`src/rtl/muldiv_sequencer.sv`:
```
// muldiv_sequencer: iterative unsigned MUL/MULHU/DIVU/REMU unit sharing one shift/add-subtract accumulator
module muldiv_sequencer #(
    parameter int WIDTH = 32
) (
    input  logic             clk_i,
    input  logic             rst_i,
    input  logic             start_i,
    input  logic             flush_i,
    input  logic [1:0]       op_i,
    input  logic [WIDTH-1:0] rs1_i,
    input  logic [WIDTH-1:0] rs2_i,
    output logic             stall_o,
    output logic             busy_o,
    output logic             done_o,
    output logic [WIDTH-1:0] result_o
);
    localparam int CW = $clog2(WIDTH);
    localparam logic [1:0] IDLE = 2'd0, RUN = 2'd1, DONE = 2'd2;
    logic [1:0]         state, state_nxt, op;
    logic [CW-1:0]      cnt;
    logic [WIDTH-1:0]   divisor, run_res, dz_res;
    logic [2*WIDTH:0]   acc, step;
    logic [WIDTH:0]     mul_sum, rem_sh;
    logic [WIDTH+1:0]   diff;
    logic               accept, last;
    // acc holds {0, product} for multiply and {remainder, quotient} for divide; both start as {0, rs1}
    always_comb begin
        accept    = state == IDLE && start_i && !flush_i;
        last      = cnt == CW'(WIDTH - 1);
        mul_sum   = {1'b0, acc[2*WIDTH-1:WIDTH]} + (acc[0] ? {1'b0, divisor} : '0);
        rem_sh    = acc[2*WIDTH-1:WIDTH-1];
        diff      = {1'b0, rem_sh} - {2'b0, divisor};
        step      = op[1] ? (diff[WIDTH+1] ? {rem_sh, acc[WIDTH-2:0], 1'b0}
                                           : {diff[WIDTH:0], acc[WIDTH-2:0], 1'b1})
                          : {1'b0, mul_sum, acc[WIDTH-1:1]};
        run_res   = op[0] ? step[2*WIDTH-1:WIDTH] : step[WIDTH-1:0];
        dz_res    = op_i[0] ? rs1_i : '1;
        state_nxt = flush_i ? IDLE
                  : accept ? ((op_i[1] && rs2_i == '0) ? DONE : RUN)
                  : state == RUN ? (last ? DONE : RUN)
                  : IDLE;
        stall_o   = !flush_i && (state == RUN || (state == IDLE && start_i));
    end
    always_ff @(posedge clk_i or negedge rst_i) begin
        if (!rst_i) begin
            state    <= IDLE;
            cnt      <= '0;
            op       <= '0;
            divisor  <= '0;
            acc      <= '0;
            busy_o   <= 1'b0;
            done_o   <= 1'b0;
            result_o <= '0;
        end else begin
            state  <= state_nxt;
            busy_o <= state_nxt == RUN;
            done_o <= state_nxt == DONE;
            if (accept) begin
                op      <= op_i;
                divisor <= rs2_i;
                acc     <= {{(WIDTH+1){1'b0}}, rs1_i};
                cnt     <= '0;
            end else if (state == RUN) begin
                acc <= step;
                cnt <= cnt + 1'b1;
            end
            if (accept && state_nxt == DONE)
                result_o <= dz_res;
            else if (state == RUN && state_nxt == DONE)
                result_o <= run_res;
        end
    end
endmodule

```
`config.mk`:
```
export PLATFORM = ihp-sg13g2
export DESIGN_NAME = muldiv_sequencer
export DESIGN_NICKNAME = d
export VERILOG_FILES = /design/src/rtl/muldiv_sequencer.sv
export SDC_FILE = /design/constraint.sdc
export NUM_CORES = 1
export LEC_CHECK = 0
export ABC_AREA = 1
export BUFFER_PORTS_ARGS = -buffer_cell sg13g2_buf_2
export CAP_MARGIN = 5
export CORE_MARGIN = 22
export CORE_UTILIZATION = 55
export DETAILED_ROUTE_END_ITERATION = 12
export PLACE_DENSITY_LB_ADDON = 0.15
export RECOVER_POWER = 100
export SKIP_CTS_REPAIR_TIMING = 1
export SLEW_MARGIN = 20
export SYNTH_ARGS = -nofsm -noshare
export SYNTH_HDL_FRONTEND = slang
export SYNTH_SLANG_ARGS = --single-unit
```
`constraint.sdc`:
```
create_clock -name clk_i -period 2.9 [get_ports clk_i]
set_clock_uncertainty 0.1 [all_clocks]
set_input_delay 0.725 -clock clk_i [delete_from_list [all_inputs] [get_ports clk_i]]
set_output_delay 0.725 -clock clk_i [all_outputs]
set_load 0.005 [all_outputs]
```
* After elaboration in Yosys (flattened, before gate mapping) *
Index checks and enable logic that the tools add are counted.

cells by class
  add/subtract/negate cells = 3
  mux-type cells = 16
  reductions and logical operators = 12
  eq/ne operators = 4

operators with widths
  kind                                                             number
  64-bit two-way mux                                               4
  32-bit two-way mux                                               5
  33-bit by 32-bit subtractor with 34-bit output                   1
  32-bit by 32-bit adder with 33-bit output                        1
  32-bit zero test                                                 1
  2-bit two-way mux                                                5
  5-bit two-way mux                                                2
  1-bit logical AND                                                6
  5-bit by 1-bit adder with 5-bit output, second input constant    1
  5-bit == test, second input constant                             1
  2-bit by 1-bit == test with 1-bit output, second input constant  2
  2-bit nonzero test                                               2
  2-bit == test, second input constant                             1
  2-bit zero test                                                  1
  1-bit zero test                                                  1
  1-bit logical OR                                                 1

word-level totals
  register bits = 139
  logic and storage cells = 43
  output and inout port bits = 35

* Depth between registers and ports, before layout *
Gate-level depths: netlist of run 1.

  depth in word-level cells = 9
  mapped depth = 41
  gate-level depth less buffers = 39

* Least setup slack after synthesis of run 1 *
No wires, ideal clock.

  path kind = reg-to-reg
  from = register divisor[2]
  to = register result_o[24]
  path buffers = 2
  data required time = 2679 ps
  slack = 144 ps
  data arrival time = 2536 ps
  setup time = 121 ps
  stages on the path, launching flop included = 39
  path through = dfrbpq_1 xnor2_1 nor2b_2 nor2b_2 o21ai_1 nand2_2 o21ai_1 nand3_1 nand2_1 nand3_1 nand2_2 nand3_1 nand2_2 nand2_2 nand2_2 nand2_2 nand2_2 nand3_1 [... 3 more ...] nand2_2 nand2_2 nand2_2 nand2_2 nand2_2 nand2_2 nand2_2 nand2_2 nand2_2 nand2_2 buf_8 inv_8 buf_8 o21ai_1 nand2_2 nand2_1 nand2_1 a21oi_2

on the way
  longest elaborated chain between the ends = 6

ends and longest elaborated chain
  element                                                                               line    text
  start, declared                                                                       21      logic [WIDTH-1:0] divisor, run_res, dz_res;
  start signal, assigned                                                                60      divisor <= rs2_i;
  33-bit by 32-bit subtractor with 34-bit output or 32-bit two-way mux (tied branches)  32, 30
  64-bit two-way mux or 32-bit by 32-bit adder with 33-bit output (tied branches)       33, 30
  64-bit two-way mux (*)                                                                33      step = op[1] ? (diff[WIDTH+1] ? {rem_sh, acc[WIDTH-2:0], 1'b0}
  32-bit two-way mux (*)                                                                36      run_res = op[0] ? step[2*WIDTH-1:WIDTH] : step[WIDTH-1:0];
  32-bit two-way mux (*)                                                                69      else if (state == RUN && state_nxt == DONE)
  32-bit two-way mux (*)                                                                67      if (accept && state_nxt == DONE)
  end signal, assigned                                                                  68      result_o <= dz_res;
  end signal, assigned                                                                  70      result_o <= run_res;
  end, declared                                                                         15      output logic [WIDTH-1:0] result_o

Every way passes the cells marked *; elsewhere a longest branch is shown, timed or not. The select of a mux whose other input is x is not followed.
A chain may end at the register's enable or synchronous reset.

* Worst setup path after layout of run 1 *
  from = register acc[32]
  to = register result_o[12]

on the way
  longest elaborated chain between the ends = 6

ends and longest elaborated chain
  element                                         line  text
  start, declared                                 22    logic [2*WIDTH:0] acc, step;
  start signal, assigned                          61    acc <= {{(WIDTH+1){1'b0}}, rs1_i};
  start signal, assigned                          64    acc <= step;
  33-bit by 32-bit subtractor with 34-bit output  32    diff = {1'b0, rem_sh} - {2'b0, divisor};
  64-bit two-way mux                              33
  64-bit two-way mux (*)                          33
  32-bit two-way mux (*)                          36
  32-bit two-way mux (*)                          69
  32-bit two-way mux (*)                          67

Marked as above.

==> out/results.tsv, run 1 <==
stage	metric	value	unit
min_path	Hold Path Origin	cnt[4]$_DFFE_PN0P_	
floorplanning	Top Ports	105	
synth	Main synth FF type	dfrbpq_1	
synth	synthesized cell area	0.01870	mm²
timing	Worst Slack Setup Final	-0.2638	ns
setup_path	crit path max-delay cell type	dfrbpq_1	
grt	initial antenna violation count	0	
floorplanning	# Taps	0	
final_layout	final instance count without filler cells	1878	
floorplanning	Starting Density	0.5593	
timing	Slew @ Worst Pin	0.3010	ns
route	DR DRC count	0	
min_path	Hold Path End	cnt[4]$_DFFE_PN0P_	
clock_tree	CTS Root Buffer Type	buf_8	
setup_path	Worst Path Arrival	3.31	ns
power_and_ir_drop	Power Dens Cells	440.2	mW/mm²
grt	number of global-route vias before repair	10990	
min_path	hold crit path type	flip-flop to flip-flop	
min_path	Cells on Worst Hold Path	2	
grt	largest net degree at the start of global routing	17	
power_and_ir_drop	Logic pwr share	0.430	
grt	total grt overflow	0	
setup_path	WP buf/inv	3	
synth	top cell type's share of synthesized area	0.3589	
clock_tree	Num CTS Buffers	49	
power_and_ir_drop	Max VDD drop	0.01057	V
timing	fin crit share	1.091	
final_layout	Multi-input gate area	0.01013	mm²
synth	cell with the most instances after synthesis	inv_1	
status	outcome	finished, violations left	
floorplanning	Chip Height	228.4	µm
setup_path	kind of critical path	flip-flop to flip-flop	
setup_path	Worst path top cell family by delay	simple AND/OR/NAND/NOR gates	
route	Routed Antenna Nets	0	
route	initial DRC count	540	
synth	Cells after Synth	1501	
timing	Fin Setup TNS	-10.83	ns
setup_path	reg-to-reg setup timing slack	-0.26	ns
power_and_ir_drop	Clock power frac	0.235	
final_layout	Final Util	0.6839	
synth	Seq/Total Area, Yosys	0.3589	
setup_path	max incr delay on CP	0.19	ns
setup_path	Crit path depth	39	
setup_path	data required time of the worst path	3.05	ns
clock_tree	worst skew pair latency	0.37	ns
final_layout	Reg area	0.006717	mm²
timing	max-fanout violation count	1	
timing	Hold Vio Cnt, Final	0	
route	vias per inst	5.968	
clock_tree	CTS max path bufs	3	
route	Vias	11210	
route	wl on Metal2	21460	µm
final_layout	ANT cells	0	
setup_path	worst reg2reg path depth	39	
place	final RePlAce weighted congestion	0.5168	
setup_path	Worst Setup End Kind	flip-flop	
clock_tree	CTS tree	built	
clock_tree	H-tree depth	5	
final_layout	design area	0.02287	mm²
final_layout	Final #Nets	1941	
grt	first-pass GRT wire length	68810	µm
final_layout	FILL cells	1729	
clock_tree	Clock Sinks	137	
route	routed wl Metal4	1658	µm
power_and_ir_drop	NetSw	3.473	mW
route	Routed WL	44640	µm
synth	synth top area cells	dfrbpq_1 (36%), a21oi_1 (8.5%), o21ai_1 (8.5%)	
synth	Syn Nets	1571	
power_and_ir_drop	sw frac	0.3449	
floorplanning	row cnt	48	
status	failing checks	max-fanout violations, negative setup slack	
timing	Max Clock Freq	0.3161	GHz
synth	Synth top cells by count	inv_1 (193), a21oi_1 (176), o21ai_1 (175), nand2_1 (172), dfrbpq_1 (137)	
route	Wirelength per Cell	23.77	µm
route	DR WL Metal3	21510	µm
floorplanning	total core area	0.03344	mm²
timing	RSZ-0062 raised after global routing	yes	
synth	Seq cells post-synth	137	
setup_path	Worst R2R End	result_o[12]$_DFFE_PN0P_	
grt	gr usage total	0.1123	
setup_path	RR Startpoint	acc[32]$_DFFE_PN0P_	
route	DRT Pass-1 Iters	4	
clock_tree	clock-pin slew on the worst setup and hold paths	0.03	ns
synth	Yosys top cell by area	dfrbpq_1	
power_and_ir_drop	static leakage	806.9	nW
floorplanning	Chip Width	228.4	µm
place	I/O Buffers	104	
place	DP Area	0.02089	mm²
timing	min Tclk post-route	3.164	ns
setup_path	largest fanout on the critical path	8	
synth	Avg Cell Area, Syn	12.46	µm²
setup_path	Setup crit start kind	flip-flop	
final_layout	P&R area growth vs syn	22.27	%
timing	max-slew violations	0	
power_and_ir_drop	Cell Int Power	6.595	mW
timing	Setup-failing EPs final	65	
floorplanning	die area	0.05217	mm²
synth	Distinct cells, synth	34	
final_layout	share of cells above drive strength 1	0.1502	
place	Inst Count DP	1788	
setup_path	Top cell by count, worst path	nand2_2	
place	DP HPWL	35090	µm
synth	Ys Warns	1	
timing	Slew HR	0.8800	
power_and_ir_drop	sequential share of power	0.335	
flow_run	max-cap check violation count	0	
==> through the flow <==
| step | worst slack, ns | total power, mW | hold WS (ns) |
|---|---|---|---|
| 2_1_floorplan | 0.1438 | 6.075 | 0.1595 |
| 3_3_place_gp | -0.1057 | 7.163 | 0.1746 |
| 3_5_place_dp | -0.2077 | 7.248 | 0.1834 |
| 4_1_cts | -0.2403 | 9.639 | 0.1906 |
| 5_1_grt | -0.4683 | 10.64 | 0.2025 |
| 6_report | -0.2638 | 10.07 | 0.1920 |
==> state kept, by name, summed over array words and instances, names as in the netlist <==
| register | count |
|---|---|
| result_o | 32 |
| divisor | 32 |
| cnt | 5 |
| acc | 64 |
| done_o | 1 |
| op | 2 |
| state | 1 |
==> routing by layer <==
metal / track usage / share of wire
Metal5: 0 / 0
Metal4: 0.001192 / 0.037
Metal3: 0.1965 / 0.48
Metal2: 0.2580 / 0.48
==> placed cells by master (no fill, tap or decap), types with 5 or more instances in the layout <==
| master | instances |
|---|---|
| buf_8 | 38 |
| a21oi_1 | 167 |
| a21oi_2 | 17 |
| nor2_1 | 117 |
| dfrbpq_1 | 134 |
| xnor2_1 | 23 |
| nand2b_1 | 62 |
| a21o_1 | 32 |
| buf_2 | 78 |
| buf_1 | 305 |
| buf_16 | 21 |
| o21ai_1 | 175 |
| nand2_1 | 150 |
| xor2_1 | 9 |
| nand2_2 | 102 |
| nor2b_1 | 27 |
| buf_4 | 5 |
| nor3_1 | 27 |
| nand3_1 | 78 |
| inv_2 | 9 |
| nor4_1 | 5 |
| inv_1 | 202 |
| a22oi_1 | 57 |
| and3_1 | 8 |
| nand3b_1 | 8 |
==> cells by family after synthesis <==
group           count (synthesis)  share of synthesized area
mux                             3                   0.003007
buf+inv                       282                     0.1072
simple gates                  599                     0.2748
flops                         137                     0.3589
xor+xnor                       32                    0.02484
compound gates                448                     0.2313
==> final cells by class <==
cell class / instances / area share
clock buffers: 49 / 0.06577
clock inverters: 9 / 0.002142
inverters: 203 / 0.04958
multi-input cells: 1082 / 0.4428
flip-flops and latches: 137 / 0.2937
repair buffers: 398 / 0.1460
==> worst register-to-register path: cells and delay by family (launching register included) <==
| kind | cells | stage delay (ns) |
|---|---|---|
| and+or+nand+nor | 30 | 2.06 |
| AOI/OAI and AO/OA | 6 | 0.48 |
| buffers and inverters | 3 | 0.25 |
| DFF | 1 | 0.19 |
==> power groups by stage <==
stage	sequential, mW	clock (mW)	combinational [mW]
2_1_floorplan	3.29	0	2.78
3_3_place_gp	3.37	0	3.80
3_5_place_dp	3.37	0	3.87
4_1_cts	3.36	2.37	3.91
5_1_grt	3.40	2.47	4.77
6_report	3.37	2.37	4.33
==> worst max-delay path by stage <==
stage	slack, ns	from	to
after floorplan	0.14	divisor[2]$_DFFE_PN0P_	result_o[24]$_DFFE_PN0P_
after global placement	-0.11	acc[33]$_DFFE_PN0P_	result_o[12]$_DFFE_PN0P_
after detailed placement	-0.21	divisor[1]$_DFFE_PN0P_	result_o[27]$_DFFE_PN0P_
after CTS	-0.24	divisor[1]$_DFFE_PN0P_	result_o[26]$_DFFE_PN0P_
after global routing	-0.47	acc[33]$_DFFE_PN0P_	result_o[12]$_DFFE_PN0P_
final	-0.26	acc[32]$_DFFE_PN0P_	result_o[12]$_DFFE_PN0P_
Power figures use the tool's default switching activity.
==> run 2, diff against run 1 <==
--- a/config.mk
+++ b/config.mk
@@ -9,7 +9,7 @@
 export BUFFER_PORTS_ARGS = -buffer_cell sg13g2_buf_2
 export CAP_MARGIN = 5
 export CORE_MARGIN = 22
-export CORE_UTILIZATION = 55
+export CORE_UTILIZATION = 61
 export DETAILED_ROUTE_END_ITERATION = 12
 export PLACE_DENSITY_LB_ADDON = 0.15
 export RECOVER_POWER = 100
==> constraint.sdc (replaced) <==
create_clock -name clk_i -period 3.6 [get_ports clk_i]
set_clock_uncertainty 0.1 [all_clocks]
set_input_delay 0.9 -clock clk_i [delete_from_list [all_inputs] [get_ports clk_i]]
set_output_delay 0.9 -clock clk_i [all_outputs]
set_load 0.005 [all_outputs]
==> run 2 against run 1 <==
  * The flow finishes with violations (max-fanout violations)
  * Combinational power decreased by 34%
  * Wire length is 6.5% lower
  * Final cell count fell by 8.3%
  * Die area decreased by 8.0%
  * Critical path depth decreased by 2
  * Flip-flop and latch count unchanged
  * Via count down 6.9%
  * Fmax is 4.4% lower
  * Sequential power down 19%
  * Largest cell class unchanged
  * Largest power group unchanged
==> out/results.tsv, run 2 (synthesized netlist as in run 1, its figures left out) <==
stage	metric	value	unit
timing	fin crit share	0.9193	
grt	first-pass GRT wire length	65700	µm
clock_tree	CTS tree	built	
floorplanning	row cnt	46	
route	Routed WL	41720	µm
final_layout	most common cell after layout, fill and taps aside	inv_1	
floorplanning	Chip Width	219.1	µm
timing	min Tclk post-route	3.309	ns
floorplanning	total core area	0.03038	mm²
final_layout	Regs by FF count	acc x64, divisor x32, result_o x32	
route	vias per inst	6.061	
floorplanning	Starting Density	0.6157	
timing	max-slew violations	0	
timing	final hold slack	0.1944	ns
final_layout	commonest cells after routing, fill and taps aside	inv_1 (200), a21oi_1 (176), o21ai_1 (175)	
setup_path	max incr delay on CP	0.20	ns
clock_tree	CTS max path bufs	3	
final_layout	Final #Nets	1785	
grt	total grt overflow	0	
place	final RePlAce weighted congestion	0.5524	
route	initial DRC count	648	
grt	gr usage total	0.1161	
route	DR DRC count	0	
place	I/O Buffers	104	
setup_path	largest fanout on the critical path	7	
route	Routed Antenna Nets	0	
route	Wirelength per Cell	24.23	µm
final_layout	design area	0.02135	mm²
final_layout	most flop-heavy register	acc	
timing	Slew @ Worst Pin	0.2514	ns
final_layout	FILL cells	1567	
grt	initial antenna violation count	0	
grt	largest net degree at the start of global routing	17	
clock_tree	clock-pin slew on the worst setup and hold paths	0.02	ns
setup_path	kind of critical path	flip-flop to flip-flop	
floorplanning	Chip Height	219.1	µm
timing	Fin Setup TNS	0	ns
setup_path	crit path max-delay cell type	dfrbpq_2	
timing	Slew HR	0.8997	
grt	number of global-route vias before repair	10410	
final_layout	share of cells above drive strength 1	0.1376	
clock_tree	CTS Root Buffer Type	buf_8	
timing	RSZ-0062 raised after global routing	yes	
power_and_ir_drop	static leakage	688.5	nW
route	Vias	10440	
power_and_ir_drop	Max VDD drop	0.009693	V
setup_path	Top cell by count, worst path	nand2_2	
status	outcome	finished, violations left	
timing	Max Clock Freq	0.3022	GHz
timing	Hold Vio Cnt, Final	0	
final_layout	P&R area growth vs syn	14.12	%
final_layout	ANT cells	0	
setup_path	data required time of the worst path	3.75	ns
setup_path	Worst Path Arrival	3.46	ns
clock_tree	Num CTS Buffers	49	
setup_path	Setup crit start kind	flip-flop	
place	DP Area	0.01975	mm²
floorplanning	Top Ports	105	
clock_tree	H-tree depth	5	
floorplanning	die area	0.04801	mm²
floorplanning	# Taps	0	
clock_tree	worst skew pair latency	0.37	ns
route	DRT Pass-1 Iters	5	
setup_path	Worst Setup End Kind	flip-flop	
timing	Setup-failing EPs final	0	
final_layout	number of flip-flops under the largest register name	64	
power_and_ir_drop	Power Dens Cells	351.5	mW/mm²
place	DP HPWL	33120	µm
status	failing checks	max-fanout violations	
flow_run	max-cap check violation count	0	
min_path	hold crit path type	flip-flop to flip-flop	
timing	max-fanout violation count	1	
clock_tree	Clock Sinks	137	
## run 2: path summary, 6_finish.rpt
check	from	endpoint	slack, ns	cells after the start
setup / recovery	acc[33]$_DFFE_PN0P_	result_o[15]$_DFFE_PN0P_	0.29	37
setup reg to reg	acc[33]$_DFFE_PN0P_	result_o[15]$_DFFE_PN0P_	0.29	37
hold reg to reg	result_o[18]$_DFFE_PN0P_	result_o[18]$_DFFE_PN0P_	0.19	2
hold / removal	result_o[18]$_DFFE_PN0P_	result_o[18]$_DFFE_PN0P_	0.19	2
max in group asynchronous	rst_i	result_o[4]$_DFFE_PN0P_	1.69	5
min in group asynchronous	rst_i	acc[59]$_DFFE_PN0P_	0.78	1
## run 2: power by group
group	total [mW]	switching (mW)	internal, mW
Clock	1.90	0.581	1.32
Sequential	2.72	0.201	2.52
Combinational	2.87	1.82	1.05
## run 2: stage by stage
stage	power [mW]	setup slack, ns	cells	utilization
finish	7.503	0.2907	1722	0.7026
global route	7.941	-0.003531	1722	0.7026
CTS	7.407	0.1567	1714	0.7013
detailed placement	5.476	0.1879	1656	0.6502
global placement	5.411	0.3555	1656	0.6502
floorplan	4.894	0.8438	1501	-
## run 2: area by class of cell
cell class	count	area, µm²	share of cell area
Clock buffer	49	1504	0.07046
Sequential cell	137	6717	0.3147
Multi-Input combinational cell	1082	10000	0.4686
Inverter	203	1138	0.05329
Timing Repair Buffer	242	1936	0.09069
Clock inverter	9	48.99	0.002295
## run 2: worst max-delay path: cells and delay by family (launching register included)
| family | cells | cell delay [ns] |
|---|---|---|
| simple gates | 29 | 2.12 |
| compound gates | 5 | 0.43 |
| buf+inv | 2 | 0.22 |
| flops | 1 | 0.20 |
| xor+xnor | 1 | 0.11 |
## run 2: routing by layer
layer,global-route usage,up-vias,wire length [µm]
Metal5,0,-,33
Metal4,0.001019,6,1383
Metal3,0.1940,241,19660
Metal2,0.2782,4704,20650
Metal1,-,5486,-
